$ cat src/rtl/tcam_mem.sv
// Ternary CAM routing memory for a spike router: address-based write/read of data,
// care and valid arrays, plus associative compare (full key) and fire (source ID) search.
module tcam_mem #(
  parameter int ID_Width    = 4,
  parameter int AddressSize = 4,
  parameter int Bits        = 8,
  parameter int Words       = 16,
  parameter int BankSize    = 1
) (
  input  logic                   clk,
  input  logic                   rst,
  input  logic [2:0]             MODE,
  input  logic [ID_Width-1:0]    PacketID_In,
  input  logic [Bits-1:0]        Data_In,
  input  logic [Bits-1:0]        Mskb_In,
  input  logic [AddressSize-1:0] A_In,
  input  logic                   Dcs_In,
  input  logic                   Vbe_In,
  input  logic                   Vbi_In,
  output logic [ID_Width-1:0]    DstID_Out,
  output logic [Bits-1:0]        Data_Out,
  output logic                   Vb_Out,
  output logic                   Hit_Out,
  output logic [Words-1:0]       Hitline_Out
);

  typedef enum logic [2:0] {
    OP_IDLE  = 3'b000,
    OP_WRITE = 3'b001,
    OP_READ  = 3'b010,
    OP_FIRE  = 3'b011,
    OP_CMP   = 3'b100,
    OP_CLR   = 3'b101
  } op_e;

  localparam int WORDS_PER_BANK = Words / BankSize;
  // Fire keys only on the source-ID field; everything below it is excluded.
  localparam logic [Bits-1:0] FIRE_IGN = {{ID_Width{1'b0}}, {(Bits-ID_Width){1'b1}}};

  logic [Bits-1:0]     data_q [Words];
  logic [Bits-1:0]     data_d [Words];
  logic [Bits-1:0]     care_q [Words];
  logic [Bits-1:0]     care_d [Words];
  logic [Words-1:0]    valid_q, valid_d;
  logic [ID_Width-1:0] dst_q, dst_d;
  logic [Bits-1:0]     rdata_q, rdata_d;
  logic                vb_q, vb_d;
  logic                hit_q, hit_d;
  logic [Words-1:0]    hitline_q, hitline_d;

  logic [Words-1:0]    cmp_match, fire_match;
  logic [ID_Width-1:0] fire_dst;
  logic                addr_ok;
  logic [Bits-1:0]     fire_key;

  function automatic logic [Bits-1:0] masked_merge(logic [Bits-1:0] old_v,
                                                   logic [Bits-1:0] new_v,
                                                   logic [Bits-1:0] keep);
    return (old_v & keep) | (new_v & ~keep);
  endfunction

  function automatic logic entry_match(logic v, logic [Bits-1:0] d, logic [Bits-1:0] c,
                                       logic [Bits-1:0] key, logic [Bits-1:0] ign);
    return v && ((c & ~ign & (d ^ key)) == '0);
  endfunction

  assign addr_ok  = (int'(A_In) < Words);
  assign fire_key = {PacketID_In, {(Bits-ID_Width){1'b0}}};

  // Search: every bank evaluates every entry in parallel.
  always_comb begin
    cmp_match  = '0;
    fire_match = '0;
    for (int b = 0; b < BankSize; b++) begin
      for (int w = 0; w < WORDS_PER_BANK; w++) begin
        int idx;
        idx = b * WORDS_PER_BANK + w;
        cmp_match[idx]  = entry_match(valid_q[idx], data_q[idx], care_q[idx], Data_In, Mskb_In);
        fire_match[idx] = entry_match(valid_q[idx], data_q[idx], care_q[idx], fire_key, FIRE_IGN);
      end
    end
  end

  // Lowest matching index wins the destination.
  always_comb begin
    fire_dst = '0;
    for (int k = Words - 1; k >= 0; k--) begin
      if (fire_match[k]) fire_dst = data_q[k][ID_Width-1:0];
    end
  end

  always_comb begin
    data_d    = data_q;
    care_d    = care_q;
    valid_d   = valid_q;
    dst_d     = dst_q;
    rdata_d   = rdata_q;
    vb_d      = vb_q;
    hit_d     = hit_q;
    hitline_d = hitline_q;
    case (MODE)
      OP_WRITE: begin
        if (addr_ok) begin
          if (Dcs_In) data_d[A_In] = masked_merge(data_q[A_In], Data_In, Mskb_In);
          else        care_d[A_In] = masked_merge(care_q[A_In], Data_In, Mskb_In);
          if (Vbe_In) valid_d[A_In] = Vbi_In;
        end
      end
      OP_READ: begin
        if (addr_ok) begin
          rdata_d = Dcs_In ? data_q[A_In] : care_q[A_In];
          vb_d    = Vbe_In ? valid_q[A_In] : 1'b0;
        end else begin
          rdata_d = '0;
          vb_d    = 1'b0;
        end
      end
      OP_FIRE: begin
        hitline_d = fire_match;
        hit_d     = |fire_match;
        dst_d     = fire_dst;
      end
      OP_CMP: begin
        hitline_d = cmp_match;
        hit_d     = |cmp_match;
      end
      OP_CLR: begin
        for (int k = 0; k < Words; k++) begin
          data_d[k] = '0;
          care_d[k] = '0;
        end
        valid_d   = '0;
        dst_d     = '0;
        rdata_d   = '0;
        vb_d      = 1'b0;
        hit_d     = 1'b0;
        hitline_d = '0;
      end
      default: ;
    endcase
  end

  always_ff @(posedge clk or posedge rst) begin
    if (rst) begin
      for (int k = 0; k < Words; k++) begin
        data_q[k] <= '0;
        care_q[k] <= '0;
      end
      valid_q   <= '0;
      dst_q     <= '0;
      rdata_q   <= '0;
      vb_q      <= 1'b0;
      hit_q     <= 1'b0;
      hitline_q <= '0;
    end else begin
      for (int k = 0; k < Words; k++) begin
        data_q[k] <= data_d[k];
        care_q[k] <= care_d[k];
      end
      valid_q   <= valid_d;
      dst_q     <= dst_d;
      rdata_q   <= rdata_d;
      vb_q      <= vb_d;
      hit_q     <= hit_d;
      hitline_q <= hitline_d;
    end
  end

  assign DstID_Out   = dst_q;
  assign Data_Out    = rdata_q;
  assign Vb_Out      = vb_q;
  assign Hit_Out     = hit_q;
  assign Hitline_Out = hitline_q;

endmodule

$ cat config.mk
export PLATFORM = ihp-sg13g2
export DESIGN_NAME = tcam_mem
export DESIGN_NICKNAME = d
export VERILOG_FILES = /design/src/rtl/tcam_mem.sv
export SDC_FILE = /design/constraint.sdc
export NUM_CORES = 1
export LEC_CHECK = 0
export BUFFER_PORTS_ARGS = -buffer_cell sg13g2_buf_4
export CORE_ASPECT_RATIO = 1.2
export CORE_MARGIN = 20
export CORE_UTILIZATION = 36
export DETAILED_ROUTE_END_ITERATION = 7
export GPL_TIMING_DRIVEN = 0
export RECOVER_POWER = 50
export SLEW_MARGIN = 20
export SYNTH_ARGS = -nofsm -noshare
export SYNTH_HDL_FRONTEND = slang
export SYNTH_SLANG_ARGS = --single-unit
$ cat constraint.sdc
create_clock -name clk -period 8.8 [get_ports clk]
set_input_delay 0.44 -clock clk [delete_from_list [all_inputs] [get_ports clk]]
set_output_delay 0.44 -clock clk [all_outputs]
set_load 0.02 [all_outputs]
# Word-level counts from Yosys, hierarchy flattened
# Index checks and enable logic that the tools add are counted.
# word_totals
reg_bits	302
output_inout_bits	30
wordCells	256
# classes
n_lt_le_gt_ge	4
n_eq_ne	8
mux	44
n_bitwise	87
reduce_logical	75
# op_table
cell	n
$pmux W128 S2	2
$and A8 B8 Y8	51
$bwmux W128	2
$logic_not A8 Y1	32
$mux W128	2
$xor A8 B8 Y8	32
$bmux W8 S4	2
$mux W4	16
$mux W8	6
$pmux W16 S3	1
$logic_and A1 B1 Y1	34
$demux W8 S4	1
$pmux W16 S2	1
$reduce_or A16 Y1	2
$bwmux W16	1
$mux W16	1
$or A8 B8 Y8	2
$pmux W8 S2	1
$not A8 Y8	1
$pmux W4 S2	1
$eq A3 B2 Y1 const B	2
$eq A3 B3 Y1 const B	2
$ne A2 B2 Y1 const B	3
$reduce_and A2 Y1	3
13 further kinds	17

# Logic depth before layout (Yosys ltp)
# Gate-level depths: netlist (run 1).
# depth
ltp_word	21
depth_mapped	11
mapped_depth_nobuf	8

# Least setup slack after synthesis (run 1)
# OpenSTA, ideal clock, no wires.
# synth_path
path_kind	input-to-reg
start	in A_In[0]
end	reg data_q[18] (netlist name)
setup_ns	0.123
t_arrival_ns	1.500
required_ns	8.677
slack_ns	7.177
cell_stages	9
path_cell_list	buf_2 -> buf_8 -> buf_8 -> mux4_1 -> mux4_1 -> a21oi_1 -> buf_2 -> buf_4 -> o21ai_1
# synth_between
elab_chain_cells	9
elab_cells_between_ends	14
# synth_lines
item	line_no	source
start: declaration	16	input logic [AddressSize-1:0] A_In,
$not A4 Y5 (not written as such) (*)	104	if (Dcs_In) data_d[A_In] = masked_merge(data_q[A_In], Data_In, Mskb_In);
$bmux W8 S4	104	
$mux W8 (not written as such) (2 in series)	104	
$and A8 B8 Y8	59	return (old_v & keep) | (new_v & ~keep);
$or A8 B8 Y8	59	
$bwmux W128 (*)	104	
$mux W128 (*)	104	
$pmux W128 S2 (*)	101	case (MODE)
end signal: indexed assignment	157	data_q[k] <= data_d[k];
end: declaration	40	logic [Bits-1:0] data_q [Words];
# Every way passes the cells marked *; elsewhere a longest branch is shown, timed or not. The select of a mux whose other input is x is not followed.
# A chain may end at the register's enable or synchronous reset.

# Final worst setup path (run 1)
# layout_path
start	in A_In[0]
end	reg care_q[41] (netlist name)
# layout_between
elab_chain_cells	9
elab_cells_between_ends	14
# layout_lines
item	line_no	source
$not A4 Y5 (not written as such) (*)	105	else care_d[A_In] = masked_merge(care_q[A_In], Data_In, Mskb_In);
$bmux W8 S4	105	
$mux W8 (not written as such) (2 in series)	105	
$and A8 B8 Y8	59	
$or A8 B8 Y8	59	
$bwmux W128 (*)	105	
$mux W128 (*)	104	
$pmux W128 S2 (*)	101	
end signal: indexed assignment	158	care_q[k] <= care_d[k];
end: declaration	42	logic [Bits-1:0] care_q [Words];
# Marks and branches as above.

==> metrics, run 1 <==
status=completed; final core utilization=0.4042; CTS Buf Count=47; top-count cell post-synth=o21ai_1; yosys warns=1; DR vias/cell=7.634; clock skew=0.006532 ns; largest net degree at the start of global routing=9; Post-Layout Cell Count=2,376; Static Leakage=3797 nW; R2R cell count=7; WL final=107,300 um; GR Overflow Total=0; sequential-to-total area share from yosys stat=0.4202; DP Wirelength=89,030 um; # rows=89; crit end category=flip-flop; FILL cells=5,842; Initial Util=0.3671; die area=around 120,000 um^2; Synthesized Nets=2,178; Max Cap Viol=0; Slew headroom=0.7836; ant diodes=0; Port Buf Inserts=34; Hold Path Stages=2; crit path time final=just over 3 ns; number of global-route vias before repair=17,280; cts hold-fix bufs=0; CP startpoint kind=primary input; Synth top area share=0.4202; Crit Reg-Reg Startpoint=care_q[13]$_DFFE_PP0P_; die height=roughly 380 um; multiplexer share of the synthesized area=0.09766; global-route wire length before repair=149,300 um; CTS-repair resized insts=0; Placer Congestion=0.5505; flop2flop setup slack=about 7.0 ns; Hold EP=Vb_Out$_DFFE_PP0P_; mapped cell area=35,210 um^2; Worst Path Max Fanout=8; Top Ports=just over 60; wire per inst=between 40 and 50 um; Post-DP Area=36,770 um^2; R2R Path End=care_q[45]$_DFFE_PP0P_; total power=between 3 and 4 mW; setup bufs post-CTS=0; FF+latch count, synth=302; post-route ant nets=0; required time worst endpoint=8.94 ns; drt initial violations=1,528; CTS Root Buffer Type=buf_16; share of layout cells above drive strength 1=0.1077; HP Class=flip-flop to flip-flop; Hold Vio Cnt, Final=0; PwrDens=92.83 nW/um^2; worst slack at placement=5.541 ns; DR pass1 iterations=5; XOR/XNOR Fraction of Synth Area=0.07916; design area=roughly 39,000 um^2; Layout area overhead=10.12%; Yosys cell types=36; post-synthesis simple-gate area fraction=0.1490; Syn Inst Count=2,146; largest family of logic cells by synthesized area=simple AND/OR/NAND/NOR gates; max-fanout violation count=0; leading area contributor after synthesis=dfrbpq_1; later-pin clock latency in the skew report=0.28 ns; largest cells by area after synthesis=dfrbpq_1 (42%), mux4_1 (9.2%), o21ai_1 (8.7%), xor2_1 (6.9%), nand2_1 (6.6%); # Taps=0; Post-synth top cells=o21ai_1 (339), nand2_1 (321), dfrbpq_1 (302); min setup slack post-route=5.772 ns; Sum Neg Setup Slack=0 ns; Final Slew Violations=0; H-tree levels=3; period utilisation layout=0.3441; clk buf depth=3; FMAX=330.2 MHz; routed via count=~18,000; # DRC=0; HP Start=Vb_Out$_DFFE_PP0P_; Total GRT Usage=0.1096; Setup Crit Path Kind=primary input to flip-flop; layout net count=2,407; CP arrival=3.16 ns; core box area=~96,000 um^2; CTS tree=done; Hold WS=0.2881 ns; clk sinks=302; Syn Area/Cell=16.41 um^2; Max IR drop VDD=1.295 mV; ys flop type=dfrbpq_1; RSZ-0062 raised after global routing=false; worst slew pin tran=between 0.5 and 0.6 ns; Clock transition at path regs=around 0.02 ns; Compound-Gate Fraction of Synth Area=0.1478; Placed Cells=approximately 2,300; Setup Viol. Count Final=0; initial antenna violation count=0; Die Width=325.5 um
## power breakdown
part           total, mW  internal (mW)  switching [mW]
Combinational      0.418          0.164           0.254
Sequential          1.94           1.92          0.0268
Clock               1.24          0.810           0.424
## sequential cells by signal, summed over array words and instances (netlist names)
| register | count |
|---|---|
| Data_Out | 8 |
| DstID_Out | 4 |
| Hit_Out | 1 |
| Hitline_Out | 16 |
| Vb_Out | 1 |
| care_q | 128 |
| data_q | 128 |
| valid_q | 16 |
## final cells by class
type	instances	area, um^2	area share
Buffer	338	3377	0.08708
Clock buffer	49	2223	0.05732
Clock inverter	1	7.258	0.0001872
Inverter	66	359.3	0.009265
Multi-Input combinational cell	1440	16680	0.4302
Sequential cell	302	14790	0.3815
Timing Repair Buffer	180	1335	0.03444
## worst max-delay path: stages
cell and delay [ns]:
buf_2 0.09, buf_8 0.09, buf_1 0.32, buf_8 0.18, buf_1 0.43, mux4_1 0.41
mux4_1 0.26, a21oi_1 0.15, buf_2 0.21, buf_4 0.16, buf_1 0.28, o21ai_1 0.13
## metal layers
| metal | up-vias | global-route usage | share of wire | routed length, um |
|---|---|---|---|---|
| Metal1 | 8081 | - | - | - |
| Metal2 | 8754 | 0.2645 | 0.45 | 48070 |
| Metal3 | 1253 | 0.1536 | 0.40 | 42600 |
| Metal4 | 50 | 0.03518 | 0.15 | 16260 |
| Metal5 | - | 0.0001090 | 0.0035 | 374 |
## layout by cell type (no fill, tap or decap), types with 28 or more instances in the layout
master	instances
dfrbpq_1	302
buf_4	58
xor2_1	168
nor2b_1	97
a22oi_1	105
nor3_1	33
inv_1	66
nor2_1	37
buf_2	112
mux4_1	85
nand2_1	321
o21ai_1	339
buf_1	334
a21oi_1	57
buf_16	54
a221oi_1	28
## logic make-up (layout without fill, tap and decap cells)
family | Yosys count | count (layout)
simple gates | 618 | 618
compound gates | 534 | 534
buf+inv | 404 | 634
flops | 302 | 302
xor+xnor | 192 | 192
mux | 96 | 96
## worst max path at each step
stage,startpoint,slack [ns],end,cells past startpoint
after global placement,rst,1.00,data_q[101]$_DFFE_PP0P_,2
after detailed placement,A_In[0],5.54,care_q[89]$_DFFE_PP0P_,12
final,A_In[0],5.77,care_q[41]$_DFFE_PP0P_,12
after floorplan,rst,3.06,Data_Out[0]$_DFFE_PP0P_,1
after global routing,A_In[0],5.78,care_q[89]$_DFFE_PP0P_,12
after CTS,A_In[0],5.86,care_q[89]$_DFFE_PP0P_,12
No activity file was read; power rests on OpenSTA's default activity.
==> run 2, diff against run 1 <==
==> constraint.sdc (replaced) <==
create_clock -name clk -period 3.1 [get_ports clk]
set_input_delay 0.155 -clock clk [delete_from_list [all_inputs] [get_ports clk]]
set_output_delay 0.155 -clock clk [all_outputs]
set_load 0.02 [all_outputs]
==> run 2 against run 1 <==
Worst setup slack worse by 5.4 ns. Cell count about the same. Power grew to 2.8 times the previous value. Largest power group unchanged. Sequential power grew to 2.8 times the previous value. Clock power rose to 2.8 times the previous value. Critical path type unchanged. Combinational power rose to 2.8 times the previous value. Design area is essentially flat. Worst hold slack got worse by 0.080 ns.
==> metrics, run 2 (synthesis gave the netlist of run 1 again) <==
final core utilization=0.4043 (was 0.4042); # rows=89 (unchanged); DP Wirelength=89,150 um (was 89,030 um); Top Ports=62 (unchanged); RSZ-0062 raised after global routing=false (unchanged); Die Width=325.5 um (unchanged); wire per inst=45.24 um (was 45.16 um); Metal2 WL=48,340 um (was 48,070 um); setup bufs post-CTS=0 (unchanged); sw frac=0.1970 (was 0.1958); max-fanout violation count=0 (unchanged); Port Buf Inserts=34 (unchanged); period utilisation layout=0.8773; crit end category=flip-flop (unchanged); Total GRT Usage=0.1095 (was 0.1096); initial antenna violation count=0 (unchanged); # DRC=0 (unchanged); Slew headroom=0.7839 (was 0.7836); Clock power frac=0.344 (about the same); die height=382.6 um (unchanged); worst slew pin tran=0.5417 ns (was 0.5425 ns); Setup Viol. Count Final=0 (unchanged); DR WL Metal3=42,900 um (was 42,600 um); commonest non-fill, non-tap cell in the layout=o21ai_1 (unchanged); GR Overflow Total=0 (unchanged); clk sinks=302 (unchanged); Final Slew Violations=0 (unchanged); Largest regs=care_q x128, data_q x128 (unchanged); WL Metal4=15,990 um (was 16,260 um); ant diodes=0 (unchanged); core box area=95,920 um^2 (unchanged); Combinational Power Share=0.117 (was 0.116); later-pin clock latency in the skew report=0.28 ns (about the same); number of global-route vias before repair=17,010 (was 17,280); share of layout cells above drive strength 1=0.1073 (was 0.1077); Layout area overhead=10.15% (was 10.12%); clk buf depth=3 (unchanged); Max IR drop VDD=4.896 mV (was 1.295 mV); CTS Buf Count=47 (unchanged); DR pass1 iterations=4 (was 5); required time worst endpoint=3.24 ns (was 8.94 ns); Psw=2.014 mW (was 0.7048 mW); DR vias/cell=7.634 (about the same); largest net degree at the start of global routing=11 (was 9); Max Cap Viol=0 (unchanged); Pint=8.207 mW (was 2.891 mW); Setup Crit Path Kind=primary input to flip-flop (unchanged); HP Start=MODE[0] (was Vb_Out$_DFFE_PP0P_); CP arrival=2.86 ns (was 3.16 ns); Setup crit start=A_In[0] (unchanged); post-route ant nets=0 (unchanged); H-tree levels=3 (unchanged); FMAX=367.7 MHz; Clock transition at path regs=0.02 ns (about the same); drt initial violations=1,700 (was 1,528); Crit Reg-Reg Startpoint=data_q[61]$_DFFE_PP0P_ (was care_q[13]$_DFFE_PP0P_); layout net count=2,408 (was 2,407); CP startpoint kind=primary input (unchanged); worst slack at placement=0.1046 ns (was 5.541 ns); WL final=107,500 um (was 107,300 um); Worst Path Max Fanout=8 (unchanged); die area=124,500 um^2 (unchanged); Hold Vio Cnt, Final=0 (unchanged); Placed Cells=2,325 (was 2,326); global-route wire length before repair=148,500 um (was 149,300 um); Placer Congestion=0.5666 (was 0.5505); commonest non-fill, non-tap cells in the layout=o21ai_1 (339), buf_1 (335), nand2_1 (321) (was o21ai_1 (339), buf_1 (334), nand2_1 (321)); Post-Layout Cell Count=2,377 (was 2,376); routed via count=18,150 (was 18,140); PwrDens=263.6 nW/um^2 (was 92.83 nW/um^2); CTS Root Buffer Type=buf_16 (unchanged); Static Leakage=3801 nW (was 3797 nW); CTS-repair resized insts=0 (unchanged); Initial Util=0.3671 (unchanged); cts hold-fix bufs=1 (was 0); # Taps=0 (unchanged); HP Class=primary input to flip-flop (was flip-flop to flip-flop); min setup slack post-route=0.3804 ns (was 5.772 ns); clock skew=0.01558 ns (was 0.006532 ns); crit path time final=2.720 ns; share of power burned in registers=0.540 (about the same); status=completed (unchanged); CTS tree=done (unchanged)
-- run 2: cell count changes in the layout (fill, tap and decap cells not counted) --
| cell | delta |
|---|---|
| buf_1 | +1 |
| dlygate4sd3_1 | +1 |
| buf_4 | -1 |
-- run 2: layout make-up --
class | count | area, um^2
plain buffers | 338 | 3369
fillers | 5835 | 57140
clock inverters | 1 | 7.258
clock buffers | 49 | 2223
inverters | 66 | 359.3
multi-input cells | 1440 | 16680
flip-flops and latches | 302 | 14790
repair buffers | 181 | 1352
-- run 2: through the flow --
stage	hold slack (ns)	power, mW	cell area (um^2)	TNS, ns
floorplan	0.2518	6.323	35210	0
global placement	0.2823	6.710	35710	-247.93
detailed placement	0.2875	6.747	36760	0
CTS	0.1331	10.21	39010	0
global route	0.1424	10.42	38780	0
finish	0.2081	10.23	38780	0
-- run 2: metal layers --
layer | global-route usage | share of wire | vias up
Metal5 | 0 | 0.0028 | -
Metal4 | 0.03579 | 0.15 | 59
Metal3 | 0.1541 | 0.40 | 1182
Metal2 | 0.2630 | 0.45 | 8825
Metal1 | - | - | 8080
-- run 2: power groups by stage --
stage               Combinational [mW]  Sequential (mW)  Clock, mW
finish                            1.19             5.52       3.51
global route                      1.25             5.53       3.64
CTS                               1.19             5.52       3.50
detailed placement                1.19             5.56          0
global placement                  1.10             5.61          0
floorplan                        0.740             5.58          0
-- run 2: worst paths after layout --
check / end / slack (ns) / cells past startpoint
worst max-delay path: care_q[89]$_DFFE_PP0P_ / 0.38 / 12
worst min-delay path: Hit_Out$_DFFE_PP0P_ / 0.21 / 4
worst max register to register: DstID_Out[0]$_DFFE_PP0P_ / 1.23 / 11
worst min register to register: Vb_Out$_DFFE_PP0P_ / 0.29 / 2
max in group asynchronous: care_q[12]$_DFFE_PP0P_ / 1.50 / 7
min in group asynchronous: data_q[35]$_DFFE_PP0P_ / 0.79 / 4
-- run 2: worst max-delay path, cell delays in order --
cell,delay (ns)
buf_2,0.09
buf_8,0.09
buf_1,0.31
buf_8,0.18
buf_1,0.43
mux4_1,0.43
mux4_1,0.25
a21oi_1,0.13
buf_2,0.21
buf_4,0.17
buf_1,0.27
o21ai_1,0.14
==> run 3, diff against run 2 <==
--- a/config.mk
+++ b/config.mk
@@ -7,11 +7,11 @@
 export LEC_CHECK = 0
 export BUFFER_PORTS_ARGS = -buffer_cell sg13g2_buf_4
 export CORE_ASPECT_RATIO = 1.2
-export CORE_MARGIN = 20
 export CORE_UTILIZATION = 36
 export DETAILED_ROUTE_END_ITERATION = 7
 export GPL_TIMING_DRIVEN = 0
 export RECOVER_POWER = 50
+export SETUP_SLACK_MARGIN = 0.5
 export SLEW_MARGIN = 20
 export SYNTH_ARGS = -nofsm -noshare
 export SYNTH_HDL_FRONTEND = slang
==> run 3 against run 2 <==
Clock power is essentially flat. Worst hold slack lost 0.15 ns. Via count is essentially flat. Cell count shrank 0.13%. Clock skew shrank 0.0064 ns. Worst setup slack gained 0.15 ns. Largest power group unchanged. Highest routed layer unchanged.
==> metrics, run 3 (synthesis gave the netlist of run 1 again) <==
Static Leakage=3855 nW (was 3801 nW); wire per inst=45.27 um (was 45.24 um); routed via count=18,140 (was 18,150); CP startpoint kind=primary input (unchanged); Slew headroom=0.7776 (was 0.7839); FMAX=389.5 MHz (was 367.7 MHz); Placed Cells=2,324 (was 2,325); Final Slew Violations=0 (unchanged); design area=38,750 um^2 (was 38,780 um^2); RSZ-0062 raised after global routing=false (unchanged); die height=377.6 um (was 382.6 um); Metal2 WL=47,920 um (was 48,340 um); Worst Path Max Fanout=8 (unchanged); PwrDens=263.5 nW/um^2 (was 263.6 nW/um^2); Max IR drop VDD=14.27 mV (was 4.896 mV); Initial Util=0.3630 (was 0.3671); H-tree levels=3 (unchanged); WL Metal4=16,950 um (was 15,990 um); WL final=107,500 um (about the same); Layout area overhead=10.06% (was 10.15%); ant diodes=0 (unchanged); # rows=90 (was 89); required time worst endpoint=3.24 ns (about the same); CTS tree=done (unchanged); number of global-route vias before repair=17,130 (was 17,010); setup bufs post-CTS=0 (unchanged); crit path time final=2.567 ns (was 2.720 ns); worst slew pin tran=0.5575 ns (was 0.5417 ns); HP Class=primary input to flip-flop (unchanged); Post-Layout Cell Count=2,374 (was 2,377); core box area=97,000 um^2 (was 95,920 um^2); status=completed (unchanged); Placer Congestion=0.5697 (was 0.5666); DR vias/cell=7.642 (was 7.634); R2R Path End=DstID_Out[0]$_DFFE_PP0P_ (unchanged); initial antenna violation count=0 (unchanged); Sum Neg Setup Slack=0 ns (unchanged); Hold Vio Cnt, Final=0 (unchanged); CP arrival=2.71 ns (was 2.86 ns); clock skew=0.009184 ns (was 0.01558 ns); drt initial violations=1,808 (was 1,700); period utilisation layout=0.8281 (was 0.8773); later-pin clock latency in the skew report=0.28 ns (about the same); global-route wire length before repair=149,500 um (was 148,500 um); Total GRT Usage=0.1140 (was 0.1095); Max Cap Viol=0 (unchanged); Crit Reg-Reg Startpoint=data_q[61]$_DFFE_PP0P_ (unchanged); commonest non-fill, non-tap cell in the layout=o21ai_1 (unchanged); # Taps=0 (unchanged); flop2flop setup slack=1.02 ns (was 1.23 ns); post-route ant nets=0 (unchanged); Hold Path Stages=3 (was 4); GR Overflow Total=0 (unchanged); Top Ports=62 (unchanged); Port Buf Inserts=34 (unchanged); share of layout cells above drive strength 1=0.1083 (was 0.1073); clk sinks=302 (unchanged); die area=121,000 um^2 (was 124,500 um^2); Highest Signal Layer=Metal5 (unchanged); Post-DP Area=36,760 um^2 (about the same); max-fanout violation count=0 (unchanged); R2R cell count=11 (unchanged); Die Width=320.5 um (was 325.5 um); cts hold-fix bufs=0 (was 1); Setup Viol. Count Final=0 (unchanged); CTS Root Buffer Type=buf_16 (unchanged); worst slack at placement=0.1410 ns (was 0.1046 ns); Largest regs=care_q x128, data_q x128 (unchanged); Hold EP=Vb_Out$_DFFE_PP0P_ (was Hit_Out$_DFFE_PP0P_); DP Wirelength=89,380 um (was 89,150 um); largest net degree at the start of global routing=9 (was 11); clk buf depth=3 (unchanged); DR WL Metal3=42,400 um (was 42,900 um); # DRC=0 (unchanged); HP Start=Vbe_In (was MODE[0]); CTS Buf Count=47 (unchanged); crit end category=flip-flop (unchanged); min setup slack post-route=0.5328 ns (was 0.3804 ns); Clock transition at path regs=0.02 ns (about the same); layout net count=2,405 (was 2,408); DR pass1 iterations=5 (was 4); commonest non-fill, non-tap cells in the layout=o21ai_1 (339), buf_1 (329), nand2_1 (321) (was o21ai_1 (339), buf_1 (335), nand2_1 (321)); Setup Crit Path Kind=primary input to flip-flop (unchanged)
-- run 3: changes by cell type in the layout (fill, tap and decap cells not counted), sizes merged --
cell / change
dlygate4sd3: -1
dlygate4sd2: +1
buf: -3
-- run 3: area by class of cell --
type | count | area, um^2
timing repair buffer | 178 | 1326
buffer | 338 | 3371
clock inverter | 1 | 7.258
sequential | 302 | 14790
clock buffer | 49 | 2223
inverter | 66 | 359.3
multi-input combinational | 1440 | 16670
fill | 5972 | 58240
-- run 3: per-stage QoR --
| stage | hold slack [ns] | power (mW) | utilization |
|---|---|---|---|
| 5_1_grt | 0.03012 | 10.42 | 0.3995 |
| 2_1_floorplan | 0.2518 | 6.301 | - |
| 4_1_cts | 0.006358 | 10.21 | 0.4019 |
| 6_report | 0.06233 | 10.21 | 0.3995 |
| 3_3_place_gp | 0.2817 | 6.682 | 0.3682 |
| 3_5_place_dp | 0.3003 | 6.749 | 0.3789 |
-- run 3: worst max-delay path by stage --
stage,slack [ns],endpoint,from
6_report,0.53,care_q[89]$_DFFE_PP0P_,A_In[0]
5_1_grt,0.51,care_q[25]$_DFFE_PP0P_,A_In[0]
4_1_cts,0.53,care_q[21]$_DFFE_PP0P_,A_In[0]
3_5_place_dp,0.14,care_q[25]$_DFFE_PP0P_,A_In[0]
3_3_place_gp,0.67,data_q[106]$_DFFE_PP0P_,rst
2_1_floorplan,1.42,Data_Out[0]$_DFFE_PP0P_,rst
-- run 3: power by group --
| part | switching (mW) | total (mW) | internal (mW) |
|---|---|---|---|
| clock | 1.20 | 3.51 | 2.30 |
| sequential | 0.0756 | 5.52 | 5.44 |
| combinational | 0.723 | 1.19 | 0.463 |
| total | 2.00 | 10.2 | 8.21 |
-- run 3: layer usage --
layer   global-route usage  vias to the layer above
Metal3              0.1585                     1196
Metal2              0.2726                     8819
Metal4             0.03957                       44
Metal5                   0                        -
Metal1                   -                     8082
-- run 3: repair_timing --
item / in CTS / in global routing
hold endpoints to repair: 0 / 0
resized for setup: 1 / 2
endpoints found under the setup margin: 7 / 14
-- run 3: critical path: stages --
cell	delay, ns
buf_2	0.09
buf_8	0.09
buf_1	0.32
buf_8	0.18
buf_1	0.35
mux4_1	0.35
mux4_1	0.23
a21oi_1	0.15
buf_2	0.22
buf_4	0.17
buf_1	0.27
o21ai_1	0.12
